<file path="src/rtl/usb_bus_scheduler.sv">
// usb_bus_scheduler
//   Arbitrates a half-duplex FTDI synchronous FIFO bus between a TX source
//   FIFO (FPGA -> host) and an RX sink FIFO (host -> FPGA). Bursts are
//   limited to BURST_MAX words per grant and each burst is followed by
//   TURNAROUND idle bus cycles. When both directions are ready at once the
//   grant alternates, starting with TX after reset.
//
// Parameters
//   BURST_MAX   max words per direction grant (1..65535)
//   TURNAROUND  idle bus cycles after each burst (1..15)
//
// Ports
//   clk_in      FTDI bus clock, all logic on its rising edge
//   rst_in      synchronous active-low reset
//   usb_txe     FTDI can accept a write word
//   usb_rxf     FTDI holds a read word
//   tx_avail    TX source FIFO non-empty
//   rx_space    RX sink FIFO not full
//   usb_wr      write strobe to FTDI
//   usb_rd      read strobe to FTDI
//   usb_oe      FTDI output-enable
//   data_drive  FPGA drives DATA/BE
//   tx_pop      one TX word consumed this cycle
//   rx_push     one RX word captured this cycle
//   busy        scheduler is not idle
//
// Optional feature (macro USB_SCHED_STATS_EN)
//   wr_words    free-running count of tx_pop, wraps at 2^32
//   rd_words    free-running count of rx_push, wraps at 2^32
//
// State table
//   state    | meaning
//   IDLE     | bus parked, evaluating tx/rx requests
//   WR_BURST | FPGA drives bus, writing words to FTDI
//   RD_OE    | one-cycle FTDI output-enable lead-in before reading
//   RD_BURST | FTDI drives bus, reading words into RX FIFO
//   GAP      | bus turnaround, everything released

module usb_bus_scheduler #(
  parameter int BURST_MAX  = 256,
  parameter int TURNAROUND = 1
) (
  input  logic        clk_in,
  input  logic        rst_in,
  input  logic        usb_txe,
  input  logic        usb_rxf,
  input  logic        tx_avail,
  input  logic        rx_space,
  output logic        usb_wr,
  output logic        usb_rd,
  output logic        usb_oe,
  output logic        data_drive,
  output logic        tx_pop,
  output logic        rx_push,
  output logic        busy
`ifdef USB_SCHED_STATS_EN
  ,
  output logic [31:0] wr_words,
  output logic [31:0] rd_words
`endif
);

  typedef enum logic [2:0] {
    IDLE     = 3'd0,
    WR_BURST = 3'd1,
    RD_OE    = 3'd2,
    RD_BURST = 3'd3,
    GAP      = 3'd4
  } state_t;

  localparam logic        DIR_TX    = 1'b0;
  localparam logic        DIR_RX    = 1'b1;
  localparam logic [16:0] BURST_LIM = 17'(BURST_MAX);
  localparam logic [3:0]  GAP_LOAD  = 4'(TURNAROUND - 1);

  state_t      state, state_nxt;
  logic [15:0] word_cnt, word_cnt_nxt;
  logic [3:0]  gap_cnt, gap_cnt_nxt;
  logic        last_dir, last_dir_nxt;

  logic        tx_req, rx_req;
  logic [16:0] word_inc;
  logic        last_word;

  assign tx_req    = usb_txe & tx_avail;
  assign rx_req    = usb_rxf & rx_space;
  // 17-bit so BURST_MAX = 65535 compares without overflow
  assign word_inc  = {1'b0, word_cnt} + 17'd1;
  assign last_word = (word_inc == BURST_LIM);

  always_ff @(posedge clk_in) begin
    if (!rst_in) begin
      state    <= IDLE;
      word_cnt <= 16'd0;
      gap_cnt  <= 4'd0;
      last_dir <= DIR_RX;
    end else begin
      state    <= state_nxt;
      word_cnt <= word_cnt_nxt;
      gap_cnt  <= gap_cnt_nxt;
      last_dir <= last_dir_nxt;
    end
  end

  always_comb begin
    state_nxt    = state;
    word_cnt_nxt = word_cnt;
    gap_cnt_nxt  = gap_cnt;
    last_dir_nxt = last_dir;
    usb_wr       = 1'b0;
    usb_rd       = 1'b0;
    usb_oe       = 1'b0;
    data_drive   = 1'b0;
    tx_pop       = 1'b0;
    rx_push      = 1'b0;
    busy         = (state != IDLE);

    case (state)
      IDLE: begin
        // On contention, TX wins only if RX had the previous grant
        if (tx_req && (!rx_req || last_dir == DIR_RX)) begin
          state_nxt    = WR_BURST;
          word_cnt_nxt = 16'd0;
          last_dir_nxt = DIR_TX;
        end else if (rx_req) begin
          state_nxt    = RD_OE;
          word_cnt_nxt = 16'd0;
          last_dir_nxt = DIR_RX;
        end
      end

      WR_BURST: begin
        data_drive = 1'b1;
        usb_wr     = tx_avail;
        tx_pop     = tx_avail & usb_txe;
        if (tx_pop) begin
          word_cnt_nxt = word_inc[15:0];
        end
        if (!usb_txe || !tx_avail || (tx_pop && last_word)) begin
          state_nxt   = GAP;
          gap_cnt_nxt = GAP_LOAD;
        end
      end

      RD_OE: begin
        usb_oe    = 1'b1;
        state_nxt = RD_BURST;
      end

      RD_BURST: begin
        usb_oe  = 1'b1;
        usb_rd  = rx_space;
        rx_push = rx_space & usb_rxf;
        if (rx_push) begin
          word_cnt_nxt = word_inc[15:0];
        end
        if (!usb_rxf || !rx_space || (rx_push && last_word)) begin
          state_nxt   = GAP;
          gap_cnt_nxt = GAP_LOAD;
        end
      end

      GAP: begin
        // Down-counter loaded with TURNAROUND-1, leaves on terminal count
        if (gap_cnt == 4'd0) begin
          state_nxt = IDLE;
        end else begin
          gap_cnt_nxt = gap_cnt - 4'd1;
        end
      end

      default: begin
        state_nxt = IDLE;
      end
    endcase
  end

`ifdef USB_SCHED_STATS_EN
  always_ff @(posedge clk_in) begin
    if (!rst_in) begin
      wr_words <= 32'd0;
      rd_words <= 32'd0;
    end else begin
      if (tx_pop) begin
        wr_words <= wr_words + 32'd1;
      end
      if (rx_push) begin
        rd_words <= rd_words + 32'd1;
      end
    end
  end
`endif

endmodule
</file>
<file path="config.mk">
export PLATFORM = asap7
export DESIGN_NAME = usb_bus_scheduler
export DESIGN_NICKNAME = d
export VERILOG_FILES = /design/src/rtl/usb_bus_scheduler.sv
export SDC_FILE = /design/constraint.sdc
export NUM_CORES = 1
export LEC_CHECK = 0
export ABC_AREA = 1
export CORE_UTILIZATION = 43
export CORNER = WC
export CTS_CLUSTER_DIAMETER = 10
export CTS_CLUSTER_SIZE = 20
export DETAILED_ROUTE_END_ITERATION = 8
export DONT_BUFFER_PORTS = 1
export PLACE_DENSITY = 0.64
export SYNTH_ARGS = -nofsm -noshare
export SYNTH_HDL_FRONTEND = slang
export SYNTH_SLANG_ARGS = --single-unit
</file>
<file path="constraint.sdc">
# times in ps, capacitances in fF
create_clock -name clk_in -period 500 [get_ports clk_in]
set_clock_uncertainty 15 [all_clocks]
set_input_delay 100 -clock clk_in [delete_from_list [all_inputs] [get_ports clk_in]]
set_output_delay 100 -clock clk_in [all_outputs]
set_load 5 [all_outputs]
</file>
# Word level (Yosys, flattened, before mapping)

Index checks and enable logic that the tools add are counted.

Bits of input ports: 6
Logic and storage cells: 67
Output and inout port bits: 7
Flip-flop bits (word level): 24

Bitwise operators: 2
Reductions and logical operators: 24
Multiplexer cells: 23
Add/subtract/negate cells: 2
Equal/unequal tests: 12

Operators with widths:

| cell                    | number |
|---|---|
| $mux W16                | 4 |
| $pmux W16 S3            | 1 |
| $add A16 B1 Y17 const B | 1 |
| $eq A17 B9 Y1 const B   | 1 |
| $mux W3                 | 5 |
| $pmux W3 S5             | 1 |
| $mux W4                 | 3 |
| $ne A2 B2 Y1 const B    | 6 |
| $pmux W4 S3             | 1 |
| $reduce_and A4 Y1       | 3 |
| $reduce_bool A3 Y1      | 3 |
| $mux W1                 | 8 |
| $eq A3 B2 Y1 const B    | 2 |
| $logic_not A1 Y1        | 5 |
| $logic_or A1 B1 Y1      | 5 |
| $logic_not A4 Y1        | 1 |
| $sub A4 B1 Y4 const B   | 1 |
| $eq A3 B1 Y1 const B    | 1 |
| $eq A3 B3 Y1 const B    | 1 |
| $logic_and A1 B1 Y1     | 3 |
| $logic_not A3 Y1        | 1 |
| $ne A3 B3 Y1 const B    | 1 |
| $and A1 B1 Y1           | 2 |
| $reduce_and A2 Y1       | 1 |
| other kinds (2)         | 2 |

# Depth between registers and ports, before layout

Gate-level depths: netlist of run 1.

Depth in word-level cells: 6
Depth in mapped cells: 12
Gate-level depth less buffers: 11

# Least setup slack after synthesis of run 1

Ideal clock, no wire load.

Path type: flip-flop to flip-flop
Start: register word_cnt[0]
End: register state[2]
Buffers on the path: 0
Required time: 455.2 ps
Data arrival time: 433.2 ps
Path slack: 22.0 ps
Period minus slack after synthesis: 478.0 ps
Stages on the path, launching flop included: 10
Library setup time: 29.8 ps
Cell sequence: DFFHQNx1 NOR2x2 NAND3x2 NOR2x2 NAND2x1 OAI21x1 NOR2x1 NAND2x1 OAI21x1 AND3x2

Longest elaborated chain between the ends: 6
Elaborated cells between the ends (all ways): 9
Classes of those cells: add/sub: 1; eq/ne: 3; reduce/logical: 5

RTL lines:

| what                                   | RTL line | text |
|---|---|---|
| start, declared                        | 77       | `logic [15:0] word_cnt, word_cnt_nxt;` |
| start signal, assigned                 | 99       | `word_cnt <= word_cnt_nxt;` |
| $add A16 B1 Y17 *                      | 88       | `assign word_inc = {1'b0, word_cnt} + 17'd1;` |
| $eq A17 B9 Y1 *                        | 89       | `assign last_word = (word_inc == BURST_LIM);` |
| $logic_and A1 B1 Y1 (on tied branches) | 157, 139 |  |
| $logic_or A1 B1 Y1 (on tied branches)  | 157, 139 |  |
| $ne A2 B2 Y1 (no source line)          | -        |  |
| $reduce_and A4 Y1 (no source line) *   | -        |  |
| end signal, assigned                   | 98       | `state <= state_nxt;` |
| end, declared                          | 76       | `state_t state, state_nxt;` |

Every way passes the cells marked *; elsewhere a longest branch is shown, timed or not.
A chain may end at the register's enable or synchronous reset.

# Final worst setup path of run 1

Start: register word_cnt[4]
End: register gap_cnt[3]

Longest elaborated chain between the ends: 6
Elaborated cells between the ends (all ways): 9
Classes of those cells: add/sub: 1; eq/ne: 3; reduce/logical: 5

RTL lines:

| what                                   | RTL line | text |
|---|---|---|
| $add A16 B1 Y17 *                      | 88       |  |
| $eq A17 B9 Y1 *                        | 89       |  |
| $logic_and A1 B1 Y1 (on tied branches) | 157, 139 |  |
| $logic_or A1 B1 Y1 (on tied branches)  | 157, 139 |  |
| $ne A2 B2 Y1 (no source line)          | -        |  |
| $reduce_and A4 Y1 (no source line) *   | -        |  |
| end signal, assigned                   | 100      | `gap_cnt <= gap_cnt_nxt;` |
| end, declared                          | 78       | `logic [3:0] gap_cnt, gap_cnt_nxt;` |

Marked as above.

==> impl_metrics.json, run 1 <==
{
  "cts_tree": "built",
  "rows": 29,
  "core_area_um2": 62.6,
  "overflow": 0,
  "max-cap-violations": 0,
  "drive_gt1_share_pct": 35.5,
  "slew_violations": 0,
  "dr_wl_m3_um": 216,
  "multi_input_area_um2": 18.6,
  "routabilityCongestion": 0.550,
  "cts_buffers": 3,
  "finalHoldViolations": 0,
  "cp_max_fo": 6,
  "ant_nets": 0,
  "dp_hpwl_um": 358,
  "die_h_um": 10.0,
  "antenna_cells": 0,
  "drt-total-wl_um": 453,
  "dr.pass1.iters": 2,
  "io_buffers": 0,
  "wl_per_cell_um": 1.40,
  "nNetsFinal": 273,
  "wl_m4_um": 32,
  "synth_nets": 245,
  "yosys_warnings": 1,
  "cts_buffer_depth": 2,
  "drtIter0Drc": 10,
  "start_kind": "register",
  "grt_pass1_vias": 1780,
  "worst_ep_arrival_time_ps": 522,
  "place_ws_ps": 12.9,
  "ys_ff_latch": 24,
  "drt-m2-wl_um": 199,
  "end_kind": "register",
  "hp-class": "input port to register",
  "syn_area_per_cell_um2": 0.116,
  "fillers": 347,
  "worstSetupPathType": "register to register",
  "p_per_area_nw_per_um2": 3140,
  "period_needed_ps": 486,
  "crit_required_ps": 536,
  "worst_slack_ps": 14.2,
  "via_count": 1886,
  "vdd_drop_max_v": 0.000815,
  "seqCellArea_um2": 7.00,
  "max_freq_ghz": 2.06,
  "final_common_cell": "NOR2x1",
  "ioPinCount": 13,
  "synthDistinctLibCells": 30,
  "insertion_delay_ps": 73,
  "finish.utilization_pct": 50.0,
  "cts_max_level": 1,
  "grt_util_all_layers_pct": 5.82,
  "grt_max_degree": 17,
  "setup_viol": 0,
  "worstHoldPathCells": 1,
  "dieArea_um2": 100,
  "synthCells": 239,
  "tightest_slew_ps": 116,
  "min_period_over_period_pct": 97.2,
  "status": "finished clean",
  "area_growth_pct": 13.1,
  "grt_pass1_wl_um": 768,
  "drc": 0,
  "slew-limit-headroom_pct": 63.6,
  "r2r_cells": 12,
  "root_buffer": "BUFx2",
  "power_leakage_nw": 409,
  "p_total_w": 0.0000984,
  "die_w_um": 10.0,
  "path_clk_slew_ps": 63,
  "clock_sinks": 24,
  "ys_seq_area_share_pct": 25.3,
  "synth_area_um2": 27.7,
  "via_per_inst": 5.84,
  "final_cell_mix": "33 x NOR2x1, 29 x BUFx2, 28 x INVx1, 25 x AND2x2, 24 x DFFHQNx1",
  "start_util_pct": 44.2,
  "grt_setup_unrepaired": "yes"
}
## per-layer routing
layer / part of all wire (%) / global-route usage [%] / up-vias
M3: 48 / 11.1 / 54
M4: 7.1 / 1.84 / 5
M2: 44 / 14.4 / 1013
M6: 0 / 0 / 0
M1: - / - / 814
M5: 0.88 / 0.894 / 0
M7: 0 / 0 / -
## final cells by class
class                   instances  area share, %
clock buffers                   3          0.699
well taps                      58           5.40
inverters                      35           5.36
repair buffers                 28           6.80
multi-input cells             175           59.4
flip-flops and latches         24           22.4
## sequential cells by signal (all words and copies together) (netlist names)
name,flops
last_dir,1
gap_cnt,4
state,3
word_cnt,16
## cell usage after synthesis
cell type	number	area share, %
AND2x2	25	7.9
OAI21x1	15	6.3
AOI211x1	1	0.63
DFFHQNx1	24	25
NAND3x1	7	4.1
AOI22x1	1	0.53
NAND3x2	1	1.1
NOR3x1	3	1.7
AND3x2	1	0.37
OA211x2	2	0.84
BUFx6f	1	0.53
XOR2x2	1	0.58
BUFx3	3	0.95
INVx5	1	0.37
NAND2x2	3	1.6
NAND2x1	19	6.0
INVx1	29	4.6
NOR2x2	10	5.3
AOI21x1	13	5.5
INVx2	5	1.1
OAI22x1	1	0.53
OR2x2	1	0.32
OR3x1	2	0.63
AND3x1	9	2.8
AO21x1	14	4.4
AND5x1	1	0.42
BUFx2	1	0.26
NOR2x1	34	11
XNOR2x2	3	1.7
OA21x2	8	3.0
## cell families (layout without fill, tap and decap cells)
kind of cell	count (synthesis)	count (layout)	synth area share, %
buffers and inverters	40	66	7.74
AO/OA/AOI/OAI	55	55	21.7
XOR/XNOR	4	4	2.32
flip-flops	24	24	25.3
AND/OR/NAND/NOR	116	116	42.9
## path summary, 6_finish.rpt
path	slack [ps]	end	startpoint
min	2	state[0]	rst_in
max	14	gap_cnt[3]	word_cnt[4]
max reg2reg	14	gap_cnt[3]	word_cnt[4]
min reg2reg	85	last_dir	last_dir
## critical path, stage by stage, from the launching register on
cell and delay, ps:
DFFHQNx1 123, NOR2x1 44, NAND2x2 25, NOR2x2 35, NAND2x1 22, NAND2x1 30, INVx2 19, NOR2x1 24
NAND3x1 20, OAI21x1 32, BUFx6f 38, NAND3x1 16, AOI21x1 20
## power by group
group | internal, W | switching [W]
Sequential | 0.0000472 | 0.00000195
Combinational | 0.0000107 | 0.0000202
Clock | 0.00000489 | 0.0000131
Total | 0.0000627 | 0.0000352
## what timing repair did
item / in CTS / in global routing
resized for setup: 0 / 2
hold buffers: 1 / 2
setup buffers: 0 / 9
endpoints found under the hold margin: 2 / 4
endpoints found under the setup margin: 0 / 6
## stage by stage
step	instance area, um^2	setup TNS, ps	hold slack [ps]	instances
floorplan	27.7	0	78.8	239
detailed placement	30.1	0	82.1	308
CTS	30.4	0	0.250	312
finish	31.3	0	1.91	323
global placement	30.1	0	81.6	308
global route	31.3	-40.1	-2.32	323
Power figures use the tool's default switching activity.
==> run 2, diff against run 1 <==
--- a/config.mk
+++ b/config.mk
@@ -13,6 +13,7 @@
 export DETAILED_ROUTE_END_ITERATION = 8
 export DONT_BUFFER_PORTS = 1
 export PLACE_DENSITY = 0.64
+export REMOVE_ABC_BUFFERS = 1
 export SYNTH_ARGS = -nofsm -noshare
 export SYNTH_HDL_FRONTEND = slang
 export SYNTH_SLANG_ARGS = --single-unit
==> impl_metrics.json, run 2 (synthesized netlist as in run 1, its figures left out) <==
{
  "die_w_um": 10.0,
  "end_kind": "output port",
  "worstHoldPathCells": 2,
  "worstReg2RegStart": "word_cnt[4]",
  "dr.pass1.iters": 2,
  "drt-total-wl_um": 484,
  "setup_viol": 0,
  "grt_pass1_vias": 1835,
  "period_needed_ps": 484,
  "dpl_cell_area_um2": 30.6,
  "core_area_um2": 62.6,
  "area_growth_pct": 14.8,
  "drc": 0,
  "power_leakage_nw": 419,
  "cts_tree": "built",
  "grt_util_all_layers_pct": 6.21,
  "hp-start": "rst_in",
  "worstSetupPathType": "register to output port",
  "vdd_drop_max_v": 0.000973,
  "dp_hpwl_um": 371,
  "drive_gt1_share_pct": 36.2,
  "largest_reg_flops": 16,
  "crit_required_ps": 385,
  "cts_buffers": 3,
  "cp_max_fo": 5,
  "nNetsFinal": 278,
  "critPathBufInv": 2,
  "use_m4_pct": 1.88,
  "design_area_um2": 31.8,
  "rows": 29,
  "slew-limit-headroom_pct": 65.4,
  "tightest_slew_ps": 111,
  "routabilityCongestion": 0.529,
  "overflow": 0,
  "final_cell_mix": "34 x NOR2x1, 34 x BUFx2, 29 x INVx1, 25 x AND2x2, 24 x DFFHQNx1",
  "grt_use_m2_pct": 14.6,
  "cts_buffer_depth": 2,
  "r2r_end": "gap_cnt[3]",
  "max-cap-violations": 0,
  "m3_usage_pct": 12.4,
  "path_clk_slew_ps": 70,
  "start_util_pct": 44.2,
  "slowest_stage": "DFFHQNx1",
  "start_kind": "register",
  "worst_ep_arrival_time_ps": 369,
  "dieArea_um2": 100,
  "reg.largest.list": "word_cnt (16), gap_cnt (4), state (3)",
  "fin_setup_tns_ps": 0,
  "status": "finished clean",
  "grt_pass1_wl_um": 804,
  "slew_violations": 0,
  "path_delay_family": "flip-flops",
  "via_per_inst": 5.89,
  "rrSetupSlack_ps": 24,
  "fillers": 343,
  "regMostFlops": "word_cnt",
  "path_cells": "INVx2, NOR2x1, AND3x1, BUFx2",
  "r2r_cells": 11,
  "grt_setup_unrepaired": "no",
  "finalHoldViolations": 0,
  "ioPinCount": 13,
  "cp_slowest_stage_delay_ps": 116,
  "wl_per_cell_um": 1.47,
  "cts_max_level": 1,
  "max_freq_ghz": 2.07,
  "io_buffers": 0,
  "p_per_area_nw_per_um2": 3240,
  "grt_max_degree": 14,
  "antenna_cells": 0,
  "drtIter0Drc": 15,
  "grt-busiest-layer": "M2",
  "die_h_um": 10.0,
  "insertion_delay_ps": 77,
  "via_count": 1937,
  "min_period_over_period_pct": 96.8,
  "ant_nets": 0,
  "cp.depth": 4,
  "hp-class": "input port to register",
  "post_cts_resized": 0,
  "clock_sinks": 24,
  "hold-path-endpoint": "last_dir",
  "root_buffer": "BUFx2"
}
-- run 2: cell type report --
cell class	count	area, um^2	area share (%)
multi-input cells	175	18.5	58.3
well taps	58	1.69	5.32
inverters	35	1.66	5.23
repair buffers	33	2.55	8.03
clock buffers	4	0.335	1.06
flip-flops and latches	24	7.00	22.0
-- run 2: repair_timing --
| action | CTS | global route |
|---|---|---|
| endpoints found under the hold margin | 6 | 4 |
| setup buffers | 1 | 6 |
| hold buffers | 1 | 2 |
| endpoints found under the setup margin | 4 | 6 |
| pin swaps | 0 | 11 |
-- run 2: how the worst max path moves through the flow --
stage | slack (ps) | endpoint | startpoint
after CTS | 2 | gap_cnt[3] | word_cnt[1]
after global placement | 16 | gap_cnt[0] | word_cnt[7]
after floorplan | 14 | word_cnt[14] | state[2]
after detailed placement | 12 | gap_cnt[3] | word_cnt[7]
after global routing | 3 | rx_push | state[2]
final | 16 | rx_push | state[2]
-- run 2: power breakdown --
| part | switching [W] | total (W) | internal [W] |
|---|---|---|---|
| Sequential | 0.00000198 | 0.0000492 | 0.0000472 |
| Clock | 0.0000144 | 0.0000221 | 0.00000770 |
| Combinational | 0.0000203 | 0.0000317 | 0.0000110 |
| Total | 0.0000367 | 0.000103 | 0.0000659 |
-- run 2: metal layers --
layer	part of all wire, %	wire length [um]
M7	0	0
M4	7.0	34
M2	43	206
M5	0.83	4
M3	49	237
M6	0	0
-- run 2: through the flow --
stage | utilization (%) | worst slack (ps) | std cells | total power [W] | hold WS (ps)
floorplan | - | 14.0 | 234 | 0.0000771 | 78.8
global route | 50.8 | 2.78 | 329 | 0.000106 | 7.04
CTS | 49.7 | 1.76 | 321 | 0.000103 | 1.65
detailed placement | 49.0 | 12.0 | 315 | 0.0000819 | 82.2
global placement | 49.0 | 15.7 | 315 | 0.0000820 | 81.5
finish | 50.8 | 16.0 | 329 | 0.000103 | 8.18
==> run 3, diff against run 2 <==
--- a/config.mk
+++ b/config.mk
@@ -12,7 +12,6 @@
 export CTS_CLUSTER_SIZE = 20
 export DETAILED_ROUTE_END_ITERATION = 8
 export DONT_BUFFER_PORTS = 1
-export PLACE_DENSITY = 0.64
 export REMOVE_ABC_BUFFERS = 1
 export SYNTH_ARGS = -nofsm -noshare
 export SYNTH_HDL_FRONTEND = slang
==> impl_metrics.json, run 3 (synthesized netlist as in run 1, its figures left out) <==
{
  "final_cells": 325,
  "cts_buffers": 3,
  "path_cells": "NOR2x2, NAND2x2, NOR2x2, NAND2x1, NAND2x1, INVx2, NOR2x1, NAND3x1, OAI21x1, BUFx6f, NAND3x1, AOI21x1",
  "finalHoldViolations": 0,
  "grt_util_all_layers_pct": 6.28,
  "final_common_cell": "NOR2x1",
  "cts_max_level": 1,
  "drive_gt1_share_pct": 36.3,
  "grt_pass1_wl_um": 805,
  "period_needed_ps": 484,
  "worstSetupPathType": "register to register",
  "min_period_over_period_pct": 96.9,
  "grt_pass1_vias": 1847,
  "clock_sinks": 24,
  "largest_reg_flops": 16,
  "routabilityCongestion": 0.558,
  "wl_per_cell_um": 1.48,
  "grt_setup_unrepaired": "yes",
  "root_buffer": "BUFx2",
  "ioPinCount": 13,
  "slowest_stage": "DFFHQNx1",
  "nNetsFinal": 274,
  "rows": 29,
  "dr.pass1.iters": 3,
  "drc": 0,
  "worst_slack_ps": 15.7,
  "max_freq_ghz": 2.06,
  "grt_max_degree": 14,
  "reg.largest.list": "word_cnt (16), gap_cnt (4), state (3)",
  "core_area_um2": 62.6,
  "setup_viol": 0,
  "cts_tree": "built",
  "overflow": 0,
  "area_growth_pct": 14.3,
  "via_per_inst": 5.84,
  "dieArea_um2": 100,
  "worst_ep_arrival_time_ps": 523,
  "cp_max_fo": 6,
  "status": "finished clean",
  "io_buffers": 0,
  "vdd_drop_max_v": 0.000985,
  "placed_cells": 312,
  "end_kind": "register",
  "slew_violations": 0,
  "p_per_area_nw_per_um2": 3240,
  "dp_hpwl_um": 376,
  "die_w_um": 10.0,
  "drt-total-wl_um": 481,
  "crit_required_ps": 539,
  "path_clk_slew_ps": 67,
  "p_total_w": 0.000102,
  "path_delay_family": "simple AND/OR/NAND/NOR gates",
  "critPathBufInv": 2,
  "ant_nets": 0,
  "antenna_cells": 0,
  "hp-class": "input port to register",
  "cp_slowest_stage_delay_ps": 108,
  "die_h_um": 10.0,
  "whs_ps": 4.74,
  "regMostFlops": "word_cnt",
  "slew-limit-headroom_pct": 66.2,
  "final_cell_mix": "32 x NOR2x1, 29 x BUFx2, 28 x INVx1, 25 x AND2x2, 24 x DFFHQNx1",
  "start_kind": "register",
  "max-cap-violations": 0,
  "tightest_slew_ps": 108,
  "place_ws_ps": 10.9,
  "power_leakage_nw": 417,
  "cts_buffer_depth": 2,
  "via_count": 1898,
  "finish.utilization_pct": 50.5,
  "insertion_delay_ps": 75,
  "start_util_pct": 44.2,
  "drtIter0Drc": 15,
  "fillers": 356
}
[run 3: cell types whose count changed in the layout (fill, tap and decap cells not counted)]
| cell | change |
|---|---|
| BUFx2 | -5 |
| NOR2x1 | -2 |
| NOR2x2 | +2 |
| BUFx3 | +1 |
| INVx1 | -1 |
| INVx2 | +1 |
[run 3: final cells by class]
class	count	area [um^2]	area share, %
multi-input cells	175	18.6	59.0
flip-flops and latches	24	7.00	22.1
repair buffers	29	2.27	7.19
well taps	58	1.69	5.35
inverters	35	1.68	5.30
clock buffers	4	0.335	1.06
[run 3: repair_timing]
item	4_1_cts	5_1_grt
hold buffers	1	2
gates resized for setup	0	4
pin swaps	0	6
setup buffers	1	5
endpoints found under the setup margin	4	7
endpoints found under the hold margin	6	8
[run 3: worst paths after layout]
check | startpoint | endpoint | slack (ps) | cells past startpoint
worst max register to register | word_cnt[3] | gap_cnt[3] | 16 | 12
worst max-delay path | word_cnt[3] | gap_cnt[3] | 16 | 12
worst min-delay path | rst_in | word_cnt[12] | 5 | 1
worst min register to register | last_dir | last_dir | 86 | 2
[run 3: through the flow]
stage | setup TNS [ps] | instance area [um^2]
2_1_floorplan | 0 | 27.2
3_3_place_gp | 0 | 30.4
3_5_place_dp | 0 | 30.4
4_1_cts | 0 | 30.9
5_1_grt | -0.683 | 31.6
6_report | 0 | 31.6
[run 3: power breakdown]
group / total (W) / internal (W) / leakage (nW) / switching [W]
Combinational: 0.0000313 / 0.0000108 / 350 / 0.0000202
Sequential: 0.0000492 / 0.0000472 / 61.7 / 0.00000194
Clock: 0.0000218 / 0.00000770 / 4.71 / 0.0000141
Total: 0.000102 / 0.0000657 / 417 / 0.0000363
[run 3: layer usage]
| metal | global-route usage (%) | vias to the layer above | wire (um) |
|---|---|---|---|
| M7 | 0 | - | 0 |
| M1 | - | 817 | - |
| M4 | 1.96 | 7 | 24 |
| M2 | 14.2 | 1026 | 207 |
| M3 | 12.7 | 48 | 241 |
| M5 | 1.53 | 0 | 6 |
| M6 | 0 | 0 | 0 |
